===== config.mk =====
export PLATFORM = asap7
export DESIGN_NAME = uart_regmap_master_flat
export DESIGN_NICKNAME = d
export VERILOG_FILES = /design/src/rtl/uart_regmap_pkg.sv /design/src/rtl/uart_regmap_master_if.sv /design/src/rtl/uart_regmap_timer.sv /design/src/rtl/uart_regmap_master.sv /design/src/flat_wrapper.sv
export SDC_FILE = /design/constraint.sdc
export NUM_CORES = 1
export LEC_CHECK = 0
export BUFFER_PORTS_ARGS = -buffer_cell BUFx2_ASAP7_75t_R
export CORE_MARGIN = 3
export CORE_UTILIZATION = 30
export CORNER = WC
export CTS_CLUSTER_SIZE = 10
export DETAILED_ROUTE_END_ITERATION = 8
export GPL_TIMING_DRIVEN = 0
export PLACE_DENSITY_LB_ADDON = 0.1
export SLEW_MARGIN = 10
export SYNTH_ARGS = -nofsm -noshare
export SYNTH_HDL_FRONTEND = slang
export SYNTH_SLANG_ARGS = --single-unit

===== constraint.sdc =====
# times in ps, capacitances in fF
create_clock -name clk -period 780 [get_ports clk]
set_clock_uncertainty 10 [all_clocks]
set_input_delay 39 -clock clk [delete_from_list [all_inputs] [get_ports clk]]
set_output_delay 39 -clock clk [all_outputs]
set_load 5 [all_outputs]

===== src/rtl/uart_regmap_pkg.sv =====
// Shared types and helpers for the UART byte-regmap host initiator.
//   state_e      : initiator FSM states
//   HDR_READ_BIT : header bit that marks a read request
//   make_hdr()   : builds the request header {rd, slave_id}
package uart_regmap_pkg;

    typedef enum logic [3:0] {
        ST_IDLE,
        ST_SEND_HDR,
        ST_SEND_ADDR,
        ST_SEND_WDATA,
        ST_SEND_LEN,
        ST_TX_WAIT,
        ST_GAP,
        ST_RX_HDR,
        ST_RX_DATA,
        ST_DONE
    } state_e;

    localparam int HDR_READ_BIT = 7;

    function automatic logic [7:0] make_hdr(input logic rd, input logic [6:0] id);
        logic [7:0] h;
        h               = {1'b0, id};
        h[HDR_READ_BIT] = rd;
        return h;
    endfunction

endpackage


===== src/rtl/uart_regmap_master_if.sv =====
// Controller-side command/data interface of the regmap initiator.
//   master modport : local controller (issues commands, supplies write data)
//   slave modport  : uart_regmap_master (consumes commands, returns read data/status)
interface uart_regmap_master_if #(
    parameter int NUM_ADDR_BYTES = 2
) ();
    logic                        cmd_valid;
    logic                        cmd_ready;
    logic                        cmd_read;
    logic [6:0]                  cmd_slave_id;
    logic [NUM_ADDR_BYTES*8-1:0] cmd_address;
    logic [7:0]                  cmd_len_m1;
    logic [7:0]                  wr_data;
    logic                        wr_data_valid;
    logic                        wr_data_ready;
    logic [7:0]                  rd_data;
    logic                        rd_data_valid;
    logic                        done;
    logic                        error;

    modport master (
        output cmd_valid, cmd_read, cmd_slave_id, cmd_address, cmd_len_m1,
               wr_data, wr_data_valid,
        input  cmd_ready, wr_data_ready, rd_data, rd_data_valid, done, error
    );

    modport slave (
        input  cmd_valid, cmd_read, cmd_slave_id, cmd_address, cmd_len_m1,
               wr_data, wr_data_valid,
        output cmd_ready, wr_data_ready, rd_data, rd_data_valid, done, error
    );
endinterface


===== src/rtl/uart_regmap_timer.sv =====
// Loadable down-counter shared by the post-request idle gap and the
// response-byte timeout.
//   clk, rst_n  : clock, async active-low reset
//   load_i      : load load_val_i (wins over dec_i)
//   load_val_i  : value to load
//   dec_i       : decrement by one, saturating at zero
//   zero_o      : counter is zero
module uart_regmap_timer #(
    parameter int W = 16
) (
    input  logic         clk,
    input  logic         rst_n,
    input  logic         load_i,
    input  logic [W-1:0] load_val_i,
    input  logic         dec_i,
    output logic         zero_o
);
    logic [W-1:0] cnt_q, cnt_d;

    always_comb begin
        cnt_d = cnt_q;
        if (load_i)
            cnt_d = load_val_i;
        else if (dec_i && cnt_q != '0)
            cnt_d = cnt_q - W'(1);
    end

    always_ff @(posedge clk or negedge rst_n) begin
        if (!rst_n) cnt_q <= '0;
        else        cnt_q <= cnt_d;
    end

    assign zero_o = (cnt_q == '0);
endmodule


===== src/rtl/uart_regmap_master.sv =====
// Host-side initiator for the UART byte-regmap protocol. Takes one command,
// serialises header/address/(data|len) into uart_tx, holds the line idle for
// GAP_CYCLES so the far end can frame the request, then (reads) collects the
// echoed header plus len_m1+1 data bytes from uart_rx.
//   clk, rst_n       : clock, async active-low reset
//   host (slave)     : command, write-data stream, read-data stream, done/error
//   tx_trig/tx_data  : byte launch to uart_tx; tx_bsy is its busy flag
//   rx_data_valid/out: byte strobe and data from uart_rx
module uart_regmap_master
    import uart_regmap_pkg::*;
#(
    parameter int NUM_ADDR_BYTES = 2,
    parameter int GAP_CYCLES     = 480,
    parameter int RESP_TIMEOUT   = 24000
) (
    input  logic                  clk,
    input  logic                  rst_n,
    uart_regmap_master_if.slave   host,
    output logic                  tx_trig,
    output logic [7:0]            tx_data,
    input  logic                  tx_bsy,
    input  logic                  rx_data_valid,
    input  logic [7:0]            rx_data_out
);
    localparam int AW      = NUM_ADDR_BYTES * 8;
    localparam int ACW     = NUM_ADDR_BYTES;
    localparam int TMR_MAX = (GAP_CYCLES > RESP_TIMEOUT) ? GAP_CYCLES : RESP_TIMEOUT;
    localparam int TMR_W   = $clog2(TMR_MAX + 1);
    localparam logic [ACW-1:0]   ADDR_LAST = ACW'(NUM_ADDR_BYTES - 1);
    localparam logic [TMR_W-1:0] GAP_LOAD  = TMR_W'(GAP_CYCLES - 1);
    localparam logic [TMR_W-1:0] RESP_LOAD = TMR_W'(RESP_TIMEOUT - 1);

    state_e          state_q, state_d, ret_q, ret_d;
    logic [7:0]      hdr_q, hdr_d, len_q, len_d;
    logic            rd_q, rd_d;
    logic [AW-1:0]   addr_sr_q, addr_sr_d;
    logic [ACW-1:0]  addr_cnt_q, addr_cnt_d;
    logic [8:0]      byte_cnt_q, byte_cnt_d;
    logic            err_q, err_d, mism_q, mism_d, echo_got_q, echo_got_d;
    logic            tx_trig_q, tx_trig_d, wr_rdy_q, wr_rdy_d, rd_vld_q, rd_vld_d;
    logic [7:0]      tx_data_q, tx_data_d, rd_data_q, rd_data_d;

    logic             tmr_load, tmr_dec, tmr_zero;
    logic [TMR_W-1:0] tmr_val;

    uart_regmap_timer #(.W(TMR_W)) u_timer (
        .clk        (clk),
        .rst_n      (rst_n),
        .load_i     (tmr_load),
        .load_val_i (tmr_val),
        .dec_i      (tmr_dec),
        .zero_o     (tmr_zero)
    );

    always_comb begin
        state_d    = state_q;
        ret_d      = ret_q;
        hdr_d      = hdr_q;
        len_d      = len_q;
        rd_d       = rd_q;
        addr_sr_d  = addr_sr_q;
        addr_cnt_d = addr_cnt_q;
        byte_cnt_d = byte_cnt_q;
        err_d      = err_q;
        mism_d     = mism_q;
        echo_got_d = echo_got_q;
        tx_data_d  = tx_data_q;
        rd_data_d  = rd_data_q;
        tx_trig_d  = 1'b0;
        wr_rdy_d   = 1'b0;
        rd_vld_d   = 1'b0;
        tmr_load   = 1'b0;
        tmr_dec    = 1'b0;
        tmr_val    = '0;

        case (state_q)
            ST_IDLE: begin
                if (host.cmd_valid) begin
                    hdr_d      = make_hdr(host.cmd_read, host.cmd_slave_id);
                    rd_d       = host.cmd_read;
                    len_d      = host.cmd_len_m1;
                    addr_sr_d  = host.cmd_address;
                    addr_cnt_d = '0;
                    byte_cnt_d = '0;
                    err_d      = 1'b0;
                    mism_d     = 1'b0;
                    echo_got_d = 1'b0;
                    state_d    = ST_SEND_HDR;
                end
            end
            ST_SEND_HDR: begin
                if (!tx_bsy) begin
                    tx_trig_d = 1'b1;
                    tx_data_d = hdr_q;
                    ret_d     = ST_SEND_ADDR;
                    state_d   = ST_TX_WAIT;
                end
            end
            ST_SEND_ADDR: begin
                // Address goes out MSB first by shifting the latched copy left.
                if (!tx_bsy) begin
                    tx_trig_d  = 1'b1;
                    tx_data_d  = addr_sr_q[AW-1 -: 8];
                    addr_sr_d  = addr_sr_q << 8;
                    addr_cnt_d = addr_cnt_q + ACW'(1);
                    if (addr_cnt_q == ADDR_LAST)
                        ret_d = rd_q ? ST_SEND_LEN : ST_SEND_WDATA;
                    else
                        ret_d = ST_SEND_ADDR;
                    state_d = ST_TX_WAIT;
                end
            end
            ST_SEND_WDATA: begin
                // No data available is a stall, never a timeout.
                if (!tx_bsy && host.wr_data_valid) begin
                    tx_trig_d  = 1'b1;
                    wr_rdy_d   = 1'b1;
                    tx_data_d  = host.wr_data;
                    byte_cnt_d = byte_cnt_q + 9'd1;
                    ret_d      = (byte_cnt_q == {1'b0, len_q}) ? ST_GAP : ST_SEND_WDATA;
                    state_d    = ST_TX_WAIT;
                end
            end
            ST_SEND_LEN: begin
                if (!tx_bsy) begin
                    tx_trig_d = 1'b1;
                    tx_data_d = len_q;
                    ret_d     = ST_GAP;
                    state_d   = ST_TX_WAIT;
                end
            end
            ST_TX_WAIT: begin
                // The trigger cycle is skipped: uart_tx only raises busy the
                // cycle after it sees tx_trig.
                if (!tx_trig_q && !tx_bsy) begin
                    state_d = ret_q;
                    if (ret_q == ST_GAP) begin
                        tmr_load   = 1'b1;
                        tmr_val    = GAP_LOAD;
                        byte_cnt_d = '0;
                    end
                end
            end
            ST_GAP: begin
                // A quick far end may echo before the gap expires; keep it.
                if (rd_q && rx_data_valid && !echo_got_q) begin
                    echo_got_d = 1'b1;
                    mism_d     = (rx_data_out != hdr_q);
                    err_d      = (rx_data_out != hdr_q);
                end
                if (tmr_zero) begin
                    if (!rd_q) begin
                        state_d = ST_DONE;
                    end else begin
                        state_d  = echo_got_d ? ST_RX_DATA : ST_RX_HDR;
                        tmr_load = 1'b1;
                        tmr_val  = RESP_LOAD;
                    end
                end else begin
                    tmr_dec = 1'b1;
                end
            end
            ST_RX_HDR: begin
                if (rx_data_valid) begin
                    mism_d   = (rx_data_out != hdr_q);
                    err_d    = (rx_data_out != hdr_q);
                    state_d  = ST_RX_DATA;
                    tmr_load = 1'b1;
                    tmr_val  = RESP_LOAD;
                end else if (tmr_zero) begin
                    err_d   = 1'b1;
                    state_d = ST_DONE;
                end else begin
                    tmr_dec = 1'b1;
                end
            end
            ST_RX_DATA: begin
                // After an echo mismatch bytes are still counted to stay
                // aligned with the far end, but not delivered.
                if (rx_data_valid) begin
                    rd_vld_d   = !mism_q;
                    rd_data_d  = rx_data_out;
                    byte_cnt_d = byte_cnt_q + 9'd1;
                    tmr_load   = 1'b1;
                    tmr_val    = RESP_LOAD;
                    if (byte_cnt_q == {1'b0, len_q})
                        state_d = ST_DONE;
                end else if (tmr_zero) begin
                    err_d   = 1'b1;
                    state_d = ST_DONE;
                end else begin
                    tmr_dec = 1'b1;
                end
            end
            ST_DONE: state_d = ST_IDLE;
            default: state_d = ST_IDLE;
        endcase
    end

    always_ff @(posedge clk or negedge rst_n) begin
        if (!rst_n) begin
            state_q    <= ST_IDLE;
            ret_q      <= ST_IDLE;
            hdr_q      <= '0;
            len_q      <= '0;
            rd_q       <= 1'b0;
            addr_sr_q  <= '0;
            addr_cnt_q <= '0;
            byte_cnt_q <= '0;
            err_q      <= 1'b0;
            mism_q     <= 1'b0;
            echo_got_q <= 1'b0;
            tx_trig_q  <= 1'b0;
            tx_data_q  <= '0;
            wr_rdy_q   <= 1'b0;
            rd_vld_q   <= 1'b0;
            rd_data_q  <= '0;
        end else begin
            state_q    <= state_d;
            ret_q      <= ret_d;
            hdr_q      <= hdr_d;
            len_q      <= len_d;
            rd_q       <= rd_d;
            addr_sr_q  <= addr_sr_d;
            addr_cnt_q <= addr_cnt_d;
            byte_cnt_q <= byte_cnt_d;
            err_q      <= err_d;
            mism_q     <= mism_d;
            echo_got_q <= echo_got_d;
            tx_trig_q  <= tx_trig_d;
            tx_data_q  <= tx_data_d;
            wr_rdy_q   <= wr_rdy_d;
            rd_vld_q   <= rd_vld_d;
            rd_data_q  <= rd_data_d;
        end
    end

    assign host.cmd_ready     = (state_q == ST_IDLE);
    assign host.done          = (state_q == ST_DONE);
    assign host.error         = err_q;
    assign host.wr_data_ready = wr_rdy_q;
    assign host.rd_data       = rd_data_q;
    assign host.rd_data_valid = rd_vld_q;
    assign tx_trig            = tx_trig_q;
    assign tx_data            = tx_data_q;
endmodule


===== src/flat_wrapper.sv =====
// flat-port wrapper written by rule: the top's interface ports become plain ports
module uart_regmap_master_flat import uart_regmap_pkg::*;
#(
    parameter int NUM_ADDR_BYTES = 2,
    parameter int GAP_CYCLES     = 480,
    parameter int RESP_TIMEOUT   = 24000
)
  (clk, rst_n, tx_trig, tx_data, tx_bsy, rx_data_valid, rx_data_out, host_cmd_valid, host_cmd_read, host_cmd_slave_id, host_cmd_address, host_cmd_len_m1, host_wr_data, host_wr_data_valid, host_cmd_ready, host_wr_data_ready, host_rd_data, host_rd_data_valid, host_done, host_error);
  uart_regmap_master_if #(.NUM_ADDR_BYTES(NUM_ADDR_BYTES)) host_i ();
  input  logic clk;
  input  logic rst_n;
  output logic tx_trig;
  output logic [7:0] tx_data;
  input  logic tx_bsy;
  input  logic rx_data_valid;
  input  logic [7:0] rx_data_out;
  input wire logic [$bits(host_i.cmd_valid)-1:0] host_cmd_valid;
  input wire logic [$bits(host_i.cmd_read)-1:0] host_cmd_read;
  input wire logic [$bits(host_i.cmd_slave_id)-1:0] host_cmd_slave_id;
  input wire logic [$bits(host_i.cmd_address)-1:0] host_cmd_address;
  input wire logic [$bits(host_i.cmd_len_m1)-1:0] host_cmd_len_m1;
  input wire logic [$bits(host_i.wr_data)-1:0] host_wr_data;
  input wire logic [$bits(host_i.wr_data_valid)-1:0] host_wr_data_valid;
  output wire logic [$bits(host_i.cmd_ready)-1:0] host_cmd_ready;
  output wire logic [$bits(host_i.wr_data_ready)-1:0] host_wr_data_ready;
  output wire logic [$bits(host_i.rd_data)-1:0] host_rd_data;
  output wire logic [$bits(host_i.rd_data_valid)-1:0] host_rd_data_valid;
  output wire logic [$bits(host_i.done)-1:0] host_done;
  output wire logic [$bits(host_i.error)-1:0] host_error;
  assign host_i.cmd_valid = host_cmd_valid;
  assign host_i.cmd_read = host_cmd_read;
  assign host_i.cmd_slave_id = host_cmd_slave_id;
  assign host_i.cmd_address = host_cmd_address;
  assign host_i.cmd_len_m1 = host_cmd_len_m1;
  assign host_i.wr_data = host_wr_data;
  assign host_i.wr_data_valid = host_wr_data_valid;
  assign host_cmd_ready = host_i.cmd_ready;
  assign host_wr_data_ready = host_i.wr_data_ready;
  assign host_rd_data = host_i.rd_data;
  assign host_rd_data_valid = host_i.rd_data_valid;
  assign host_done = host_i.done;
  assign host_error = host_i.error;
  uart_regmap_master #(.NUM_ADDR_BYTES(NUM_ADDR_BYTES), .GAP_CYCLES(GAP_CYCLES), .RESP_TIMEOUT(RESP_TIMEOUT)) u_core (.clk(clk), .rst_n(rst_n), .host(host_i), .tx_trig(tx_trig), .tx_data(tx_data), .tx_bsy(tx_bsy), .rx_data_valid(rx_data_valid), .rx_data_out(rx_data_out));
endmodule

==> results of run 1 <==
placed cells by master, fill, tap and decap left out, types with 3 or more instances in the layout:
master,netlist,layout
XNOR2x2,12,12
DFFASRHQNx1,87,87
AOI211x1,5,5
BUFx3,4,4
BUFx2,25,177
INVx4,1,3
OR3x1,25,25
NAND2x1,30,30
AND2x2,11,11
XOR2x2,8,8
OAI21x1,11,11
INVx2,3,3
TIEHIx1,1,87
OA21x2,18,18
AOI21x1,25,25
INVx1,54,54
OA22x2,6,6
NOR2x1,30,30
BUFx6f,4,4
AO32x1,10,10
AND4x1,11,11
AO21x1,54,54
OR2x2,10,10
BUFx4,0,9
OA211x2,22,22
AND3x1,21,21
OR4x1,9,9
cells by family after synthesis:
family	Yosys count	share of synthesized area, %
xor+xnor	21	4.51
simple gates	161	20.2
other cells	1	0.0583
flops	87	44.0
buf+inv	93	7.48
compound gates	160	23.8
worst min-delay path: cells and delay by family:
family	cells	cell delay [ps]
buf+inv	3	75
compound gates	1	30
sequential cells by signal (all words and copies together) (netlist names):
register and count:
u_core.addr_cnt_q 2, u_core.echo_got_q 1, u_core.byte_cnt_q 9, u_core.mism_q 1
u_core.addr_sr_q 16, u_core.host.rd_data 8, u_core.state_q 4, u_core.ret_q 3
u_core.host.error 1, u_core.tx_data 8, u_core.tx_trig 1, u_core.u_timer.cnt_q 15
u_core.host.rd_data_valid 1, u_core.len_q 8, u_core.hdr_q 8, u_core.host.wr_data_ready 1
per-layer routing:
layer	GRT usage [%]	share of wire [%]	wire length, um	vias up
M7	0	0	0	-
M6	0	0	0	0
M5	1.78	4.6	91	0
M4	2.24	8.7	172	70
M3	10.1	49	969	232
M2	10.1	37	739	3264
M1	-	-	-	2226
worst max path at each step:
stage | cells past startpoint | startpoint | to | slack (ps)
finish | 6 | u_core.state_q[1] | u_core.byte_cnt_q[7] | 256
global route | 6 | u_core.state_q[1] | u_core.byte_cnt_q[3] | 243
CTS | 6 | u_core.state_q[1] | u_core.byte_cnt_q[3] | 260
detailed placement | 6 | u_core.state_q[1] | u_core.byte_cnt_q[3] | 265
global placement | 6 | u_core.state_q[1] | u_core.byte_cnt_q[7] | 267
floorplan | 8 | u_core.state_q[1] | u_core.state_q[2] | 293
stage by stage:
stage	cells	area, sq um	hold WS [ps]	worst slack (ps)	utilization (%)
after CTS	890	95.4	1.70	260	39.3
after global placement	797	87.5	65.5	267	36.1
after detailed placement	799	88.2	32.4	265	36.3
final	894	95.7	8.39	256	39.4
after global routing	894	95.7	0.935	243	39.4
after floorplan	609	78.8	0.752	293	-
power by group through the flow:
stage / logic [mW] / registers, mW / clock network [mW]
6_report: 0.300 / 0.190 / 0.0658
3_5_place_dp: 0.295 / 0.194 / 0
2_1_floorplan: 0.248 / 0.185 / 0
3_3_place_gp: 0.292 / 0.194 / 0
5_1_grt: 0.317 / 0.193 / 0.0712
4_1_cts: 0.302 / 0.191 / 0.0677
Yosys cell counts (2+ instances only):
library cell,n,area [sq um]
DFFASRHQNx1,87,33.0
AO21x1,54,4.72
INVx1,54,2.36
NAND2x1,30,2.62
NOR2x1,30,2.62
AOI21x1,25,2.92
BUFx2,25,1.82
OR3x1,25,2.19
OA211x2,22,2.57
AND3x1,21,1.84
OA21x2,18,1.84
XNOR2x2,12,1.92
AND2x2,11,0.962
AND4x1,11,1.12
OAI21x1,11,1.28
AO32x1,10,1.17
OR2x2,10,0.875
OR4x1,9,0.919
XOR2x2,8,1.28
OA22x2,6,0.875
AOI211x1,5,0.875
BUFx3,4,0.350
BUFx6f,4,0.583
INVx2,3,0.175
AND4x2,2,0.233
AND5x1,2,0.233
AO211x2,2,0.467
AO21x2,2,0.204
BUFx4f,2,0.233
NOR3x1,2,0.321
what timing repair did:
| action | 4_1_cts | 5_1_grt |
|---|---|---|
| gates resized for setup | 0 | 0 |
| hold endpoints to repair | 129 | 4 |
| hold buffers | 75 | 4 |
cell type report:
type                    instances  area [sq um]
multi-input cells             342          36.4
plain buffers                  35          2.99
well taps                     114          3.32
clock buffers                  11          1.30
clock inverters                 5         0.481
tie cells                      87          3.81
fillers                      1261           147
flip-flops and latches         87          33.0
inverters                      58          2.62
repair buffers                155          11.8
==> impl_results.md, run 1 <==
* Vias per cell at 6.48
* Design Power at between 0.5 and 0.6 mW
* Core area at 243 sq um
* Postcts setup bufs at 0
* P&R area growth vs syn at 27.6%
* Vias at 5792
* Share of cells above drive strength 1 at 40.0%
* Synth Instances at 523
* H-tree Lvls at 3
* Clk buf depth at 2
* IO Pins at 76
* Total of warnings raised by yosys at 1
* Outcome: complete, no violations
* Most frequent cell on the critical path: OR4x1
* Hpwl dp at 1540 um
* Clock-pin slew on the worst setup and hold paths at 45 ps
* Post-Syn Area at 75.0 sq um
* Pleak at around 950 nW
* Post-synthesis sequential area ratio at 44.0%
* Number of detailed-route iterations in the first pass at 4
* Worst EP arrival at ~600 ps
* Reg2reg end: u_core.byte_cnt_q[7]
* Sw Pwr at 0.230 mW
* CTS tree: built
* Flop pwr share at about a third
* Die area at about 480 sq um
* Combinational share of power at 54.0%
* Post-synth ARST share at 100%
* Final ANT Viol Nets at 0
* Grt ovf at 0
* Final hold vios at 0
* Port Buf Inserts at 74
* First-pass GRT wire length at about 3000 um
* Distinct cell type count after synthesis at 46
* Crit Path Class: flop to flop
* Avg WL per Cell at 2.21 um
* Hold path start: host_cmd_slave_id[2]
* # clock sinks at 87
* Number of synthesized register bits at 87
* Peak Freq at 1910 MHz
* Worst Hold End: u_core.hdr_q[2]
* Worst vdd ir at between 0.0015 and 0.002 V
* Nets@finish at just over 800
* Post-layout minimum cycle time at 524 ps
* Horiz. Die Dim at around 22 um
* Clock Latency Late Sink at 99 ps
* R2R depth at 6
* DR DRC count at 0
* Worst r2r src: u_core.state_q[1]
* Crit share post-route at 67.2%
* R2R setup slack at 256 ps
* Worst path required time at about 840 ps
* CP top delay family: simple AND/OR/NAND/NOR gates
* CP Capture Type: flop
* Startpoint Class: flop
* Max cap viols at 0
* Worst Tran Pin Value at between 100 and 150 ps
* Root Driver: BUFx4
* Total CTS buffers at 9
* Die H at between 20 and 25 um
* # setup viols final at 0
* Final GP Congestion at approximately 0.52
* RSZ-0062 raised after global routing: false
* Setup TNS at 0 ps
* Sw Share at 41.3%
* CP peak stage delay at roughly 130 ps
* Clock power frac at 11.9%
* Worst Hold Depth at 4
* Ys flop type: DFFASRHQNx1
* Initial DRC Count at 179
* CP max FO at 7
* Internal power at approximately 0.32 mW
* Buf/Inv on CP at 1
* Vias in the first global route at 5555
* Post-Syn Area per Cell at 0.143 sq um
* Final-report max-slew violation count at 0
* HP Class: primary input to flop
* Starting density of the core at just over 30%
* CP max-delay cell: DFFASRHQNx1
* Cell Pwr Density at 5800 mW/mm^2
* Slew margin rel. at 59.9%
* GRT Total Usage at 4.98%
* Cell row count at 57
* CP Cell Sequence: INVx4 > OR4x1 > OR4x1 > AOI211x1 > AND5x1 > AO21x2
* WL final at between 1500 and 2000 um
* Largest net degree at the start of global routing at 40
* # diodes at 0
(Power assumes the default switching activity.)
==> inputs of run 2 (changes only) <==
==> constraint.sdc (replaced) <==
# times in ps, capacitances in fF
create_clock -name clk -period 490 [get_ports clk]
set_clock_uncertainty 10 [all_clocks]
set_input_delay 24.5 -clock clk [delete_from_list [all_inputs] [get_ports clk]]
set_output_delay 24.5 -clock clk [all_outputs]
set_load 5 [all_outputs]
==> run 2 against run 1 <==
- via count rose by 5.6%
- critical path type unchanged
- combinational power rose by 90%
- utilization rose by 2.8 points
==> impl_results.md, run 2 (synthesis results as in run 1) <==
* CP Capture Type: flop
* Cell Pwr Density at 9460 mW/mm^2 (+63%)
* Cell row count at 57 (unchanged)
* Worst path required time at 548 ps (-291 ps)
* Buf/Inv on CP at 3 (+2)
* Total CTS buffers at 9 (unchanged)
* Reg2reg end: u_core.byte_cnt_q[7]
* R2R setup slack at 8 ps (-248 ps)
* Layer with the highest usage: M3
* Core area at 243 sq um (unchanged)
* Worst vdd ir at 0.00254 V (+55%)
* Clk buf depth at 2 (unchanged)
* Crit share post-route at 98.4% (+31 points)
* Final-report max-slew violation count at 0 (unchanged)
* Vias in the first global route at 5842 (+5.2%)
* Number of detailed-route iterations in the first pass at 4 (unchanged)
* CTS tree: built
* # setup viols final at 0 (unchanged)
* Vias at 6114 (+5.6%)
* IO Pins at 76 (unchanged)
* Grt ovf at 0 (unchanged)
* Post-layout minimum cycle time at 482 ps (-42.2 ps)
* Hpwl dp at 1540 um (unchanged)
* Die H at 21.8 um (unchanged)
* HP Class: primary input to flop
* GRT Total Usage at 5.12% (+0.13 points)
* # fillers at 1316 (+4.4%)
* Max reg flops at 16 (unchanged)
* Register area at 33.0 sq um (unchanged)
* Clock Latency Late Sink at 98 ps (about the same)
* Fraction of M3 tracks used by global routing at 10.6% (+0.55 points)
* Port Buf Inserts at 74 (unchanged)
* Startpoint Class: flop
* CP Cell Sequence: BUFx3 > INVx4 > OR4x1 > OR4x1 > AOI211x1 > BUFx6f > AND5x1 > AO21x2
* Pleak at 1090 nW (+14%)
* Nets@finish at 910 (+9.8%)
* # diodes at 0 (unchanged)
* Die area at 476 sq um (unchanged)
* Vias per cell at 6.27 (-3.2%)
* Hold slack at 6.50 ps (-1.89 ps)
* M4 Track Usage GR at 2.18% (-0.065 points)
* Worst EP arrival at 540 ps (-43 ps)
* Pre-CTS worst setup slack at -24.8 ps (-290 ps)
* Share of cells above drive strength 1 at 46.1% (+6.1 points)
* Worst r2r src: u_core.state_q[1]
* Final worst slack at 7.77 ps (-248 ps)
* RSZ-0062 raised after global routing: true
* Peak Freq at 2070 MHz (+8.8%)
* Crit Path Class: flop to flop
* Root Driver: BUFx4
* P&R area growth vs syn at 36.7%
* Largest net degree at the start of global routing at 40 (unchanged)
* Horiz. Die Dim at 21.8 um (unchanged)
* # clock sinks at 87 (unchanged)
* M3 Wirelength at 1020 um (+5.5%)
* Slew margin rel. at 61.2% (+1.3 points)
* WL final at 2030 um (+2.9%)
* CP max-delay cell: DFFASRHQNx1
* Final GP Congestion at 0.520 (unchanged)
* Initial DRC Count at 179 (unchanged)
* First-pass GRT wire length at 3130 um (+3.0%)
* CP top delay family: simple AND/OR/NAND/NOR gates
* CP peak stage delay at 105 ps (-25 ps)
* Most frequent cell on the critical path: OR4x1
* Starting density of the core at 30.9% (unchanged)
* Worst Setup EP: u_core.byte_cnt_q[7]
* Hold path start: host_cmd_address[15]
* WL M2 at 753 um (+1.9%)
* Final ANT Viol Nets at 0 (unchanged)
* Final hold vios at 0 (unchanged)
* CP Depth at 8 (+2)
* Top Registers: u_core.addr_sr_q x16, u_core.u_timer.cnt_q x15, u_core.byte_cnt_q x9
* Commonest non-fill, non-tap cells in the layout: BUFx2, DFFASRHQNx1, TIEHIx1
* Worst Setup SP: u_core.state_q[1]
* Commonest non-fill, non-tap cell in the layout: BUFx2
* Clock-pin slew on the worst setup and hold paths at 41 ps (-4 ps)
* H-tree Lvls at 3 (unchanged)
* DR DRC count at 0 (unchanged)
* Multi-input logic area at 36.7 sq um (+0.96%)
* Avg WL per Cell at 2.08 um (-5.7%)
* Outcome: complete, no violations
* M2 usage at 10.2% (+0.083 points)
* CP max FO at 7 (unchanged)
* Max cap viols at 0 (unchanged)
* Worst Tran Pin Value at 124 ps (-4.03 ps)
* R2R depth at 8 (+2)
* Routed wl M4 at 166 um (-3.5%)
* Top reg by flops: u_core.addr_sr_q
[run 2: cell types whose count changed in the layout (fill, tap and decap cells not counted), sizes merged]
| cell | before | now |
|---|---|---|
| BUF | 201 | 282 |
[run 2: worst min-delay path by stage]
stage | endpoint | slack [ps] | cells after the start
finish | u_core.addr_sr_q[15] | 6 | 5
global route | u_core.addr_sr_q[15] | 1 | 5
global placement | u_core.hdr_q[3] | 51 | 2
CTS | u_core.addr_sr_q[10] | 1 | 5
detailed placement | u_core.u_timer.cnt_q[1] | 18 | 1
floorplan | u_core.addr_cnt_q[0] | -14 | 0
[run 2: where the power goes]
| part | switching (mW) | total, mW | internal, mW |
|---|---|---|---|
| logic | 0.270 | 0.570 | 0.299 |
| clock network | 0.0618 | 0.105 | 0.0429 |
| registers | 0.0540 | 0.296 | 0.242 |
[run 2: layout make-up]
| class | instances | area share (%) |
|---|---|---|
| Multi-Input combinational cell | 342 | 35.8 |
| Clock inverter | 5 | 0.469 |
| Clock buffer | 11 | 1.26 |
| Buffer | 33 | 2.94 |
| Tie cell | 87 | 3.71 |
| Inverter | 58 | 2.57 |
| Tap cell | 114 | 3.24 |
| Timing Repair Buffer | 238 | 17.8 |
| Sequential cell | 87 | 32.1 |
[run 2: per-stage QoR]
stage / cells / instance area (sq um) / util, % / TNS [ps] / power (mW)
5_1_grt: 975 / 103 / 42.3 / -14.0 / 1.02
3_3_place_gp: 797 / 87.5 / 36.1 / -152 / 0.772
3_5_place_dp: 799 / 88.2 / 36.3 / -208 / 0.777
2_1_floorplan: 609 / 78.8 / - / 0 / 0.689
4_1_cts: 947 / 100 / 41.3 / -14.4 / 0.948
6_report: 975 / 103 / 42.3 / 0 / 0.970
[run 2: routing by layer]
metal / vias to the layer above / part of all wire, %
M6: 0 / 0
M3: 237 / 50
M7: - / 0
M5: 2 / 4.3
M1: 2388 / -
M4: 66 / 8.2
M2: 3421 / 37
[run 2: tightest hold or removal path: cells and delay by family]
family	cells	cell delay [ps]
AOI/OAI and AO/OA	2	49
buffers and inverters	2	50
and+or+nand+nor	1	17
[run 2: repair_timing]
item | 4_1_cts | 5_1_grt
hold endpoints to repair | 133 | 2
gates resized for setup | 15 | 7
pin swaps | 11 | 11
setup buffers | 17 | 28
hold buffers | 115 | 2
setup endpoints to repair | 23 | 30
==> inputs of run 3 (changes only) <==
--- a/config.mk
+++ b/config.mk
@@ -6,6 +6,7 @@
 export NUM_CORES = 1
 export LEC_CHECK = 0
 export BUFFER_PORTS_ARGS = -buffer_cell BUFx2_ASAP7_75t_R
+export CORE_ASPECT_RATIO = 2
 export CORE_MARGIN = 3
 export CORE_UTILIZATION = 30
 export CORNER = WC
@@ -13,7 +14,6 @@
 export DETAILED_ROUTE_END_ITERATION = 8
 export GPL_TIMING_DRIVEN = 0
 export PLACE_DENSITY_LB_ADDON = 0.1
-export SLEW_MARGIN = 10
 export SYNTH_ARGS = -nofsm -noshare
 export SYNTH_HDL_FRONTEND = slang
 export SYNTH_SLANG_ARGS = --single-unit
==> run 3 against run 2 <==
- routed wire length grew 4.2%
- cell area down 2.8%
- setup slack got worse by 7.4 ps
- critical path type unchanged
- final cell count shrank 1.7%
- sequential power grew 1%
- largest cell class unchanged
- clock power up 20%
- sequential share of layout area grew 0.91 points
- critical path depth shrank 1
- worst hold slack better by 2.3 ps
==> impl_results.md, run 3 (synthesis results as in run 1) <==
* Commonest non-fill, non-tap cell in the layout: BUFx2
* GRT Total Usage at 5.25% (+0.13 points)
* CP peak stage delay at 95 ps (-10 ps)
* Grt ovf at 0 (unchanged)
* Nets@finish at 845 (-7.1%)
* Vias per cell at 6.14 (-2.1%)
* Largest net degree at the start of global routing at 37 (-7.5%)
* Starting density of the core at 30.8% (-0.078 points)
* Clock power frac at 13.4% (+2.6 points)
* R2R depth at 7 (-1)
* Clock-pin slew on the worst setup and hold paths at 26 ps (-15 ps)
* Clk buf depth at 2 (unchanged)
* Pleak at 1010 nW (-7.1%)
* CP max FO at 7 (unchanged)
* Max cap viols at 0 (unchanged)
* Die H at 28.4 um (+30%)
* Buf/Inv on CP at 2 (-1)
* Most frequent cell on the critical path: OR4x1
* Die area at 487 sq um (+2.4%)
* Avg WL per Cell at 2.21 um (+6.1%)
* # diodes at 0 (unchanged)
* Top Registers: u_core.addr_sr_q x16, u_core.u_timer.cnt_q x15, u_core.byte_cnt_q x9
* Cell Pwr Density at 9490 mW/mm^2 (+0.29%)
* Vias in the first global route at 5572 (-4.6%)
* Post-layout minimum cycle time at 490 ps (+7.38 ps)
* Peak Freq at 2040 MHz (-1.5%)
* CP top delay family: simple AND/OR/NAND/NOR gates
* Port Buf Inserts at 74 (unchanged)
* Crit Path Class: flop to flop
* Top reg by flops: u_core.addr_sr_q
* Final GP Congestion at 0.584 (+12%)
* Initial DRC Count at 166 (-7.3%)
* Worst vdd ir at 0.00303 V (+19%)
* Horiz. Die Dim at 17.2 um (-21%)
* Startpoint Class: flop
* Worst EP arrival at 530 ps (-10 ps)
* Share of cells above drive strength 1 at 42.1% (-4.0 points)
* P&R area growth vs syn at 33.0%
* RSZ-0062 raised after global routing: true
* First-pass GRT wire length at 3140 um (+0.22%)
* CP Depth at 7 (-1)
* Hpwl dp at 1700 um (+10%)
* Internal power at 0.565 mW (-3.3%)
* Vias at 5883 (-3.8%)
* Final ANT Viol Nets at 0 (unchanged)
* # setup viols final at 0 (unchanged)
* Cell row count at 81 (+42%)
* Slew margin rel. at 61.0% (-0.17 points)
* Combinational share of power at 55.0% (-3.7 points)
* CTS tree: built
* Sw Share at 40.2% (+0.49 points)
* Clock Latency Late Sink at 82 ps (-17 ps)
* Commonest non-fill, non-tap cells in the layout: BUFx2, DFFASRHQNx1, TIEHIx1
* Total CTS buffers at 9 (unchanged)
* Core area at 243 sq um (+0.25%)
* Setup TNS at 0 ps (unchanged)
* IO Pins at 76 (unchanged)
* Crit share post-route at 99.9% (+1.5 points)
* DR DRC count at 0 (unchanged)
* Root Driver: BUFx8
* Final hold vios at 0 (unchanged)
* Final-report max-slew violation count at 0 (unchanged)
* Worst Tran Pin Value at 125 ps (+0.556 ps)
* Sw Pwr at 0.381 mW (-1.3%)
* Outcome: complete, no violations
* Finished Core Util at 41.0% (-1.3 points)
* CP Capture Type: flop
* WL final at 2120 um (+4.2%)
* HP Class: primary input to asynchronous set/reset pin
* # clock sinks at 87 (unchanged)
* Max reg flops at 16 (unchanged)
* CP Cell Sequence: BUFx6f > OR4x1 > OR4x1 > AO221x2 > OAI21x1 > OA211x2 > BUFx3
* Worst path required time at 530 ps (-17 ps)
* Number of detailed-route iterations in the first pass at 4 (unchanged)
* H-tree Lvls at 3 (unchanged)
* Flop pwr share at 31.7% (+1.2 points)
* CP max-delay cell: DFFASRHQNx1
[run 3: cell type report]
type / count / area, sq um
buffer: 34 / 3.05
clock buffer: 12 / 2.03
clock inverter: 4 / 0.335
fill: 1258 / 144
inverter: 58 / 2.64
multi-input combinational: 342 / 36.9
sequential: 87 / 33.0
tap: 162 / 4.72
tie: 87 / 3.81
timing repair buffer: 172 / 13.3
[run 3: layer usage]
metal / wire [um] / track usage [%] / share of wire, %
M3: 1180 / 12.0 / 56
M7: 0 / 0 / 0
M5: 84 / 1.93 / 4.0
M6: 0 / 0 / 0
M2: 636 / 8.49 / 30
M4: 216 / 2.92 / 10
[run 3: what timing repair did]
action | CTS | global route
setup buffers | 10 | 17
resized for setup | 8 | 6
pin swaps | 6 | 11
gates cloned | 0 | 0
hold endpoints to repair | 65 | 0
setup endpoints to repair | 26 | 16
hold buffers | 69 | 0
[run 3: final timing paths]
kind	start	endpoint	slack [ps]
worst max-delay path	u_core.state_q[2]	u_core.byte_cnt_q[1]	0.4
worst min-delay path	rst_n	u_core.hdr_q[7]	9
worst max register to register	u_core.state_q[2]	u_core.byte_cnt_q[1]	0.4
worst min register to register	u_core.addr_sr_q[12]	u_core.addr_sr_q[12]	71
max in group asynchronous	rst_n	u_core.addr_sr_q[14]	380
min in group clk	host_cmd_valid	u_core.echo_got_q	10
[run 3: metrics by stage]
| step | hold slack (ps) | total power [mW] | setup slack (ps) | cell area, sq um | std cells |
|---|---|---|---|---|---|
| final | 8.77 | 0.947 | 0.383 | 99.8 | 958 |
| after global placement | 51.0 | 0.780 | -32.5 | 88.9 | 845 |
| after floorplan | -13.7 | 0.689 | 2.65 | 78.8 | 609 |
| after CTS | 3.44 | 0.934 | -2.87 | 98.0 | 941 |
| after global routing | 5.20 | 0.985 | -8.29 | 99.8 | 958 |
| after detailed placement | 34.9 | 0.786 | -35.4 | 89.6 | 847 |
[run 3: power groups by stage]
| stage | Combinational [mW] | Sequential [mW] | Clock [mW] |
|---|---|---|---|
| after CTS | 0.504 | 0.301 | 0.129 |
| after global routing | 0.545 | 0.305 | 0.135 |
| after floorplan | 0.395 | 0.294 | 0 |
| after detailed placement | 0.478 | 0.308 | 0 |
| final | 0.520 | 0.300 | 0.126 |
| after global placement | 0.472 | 0.308 | 0 |
[run 3: tightest hold or removal path, stage by stage]
cell and delay (ps):
BUFx2 19, BUFx2 23, BUFx4 35, BUFx16f 36
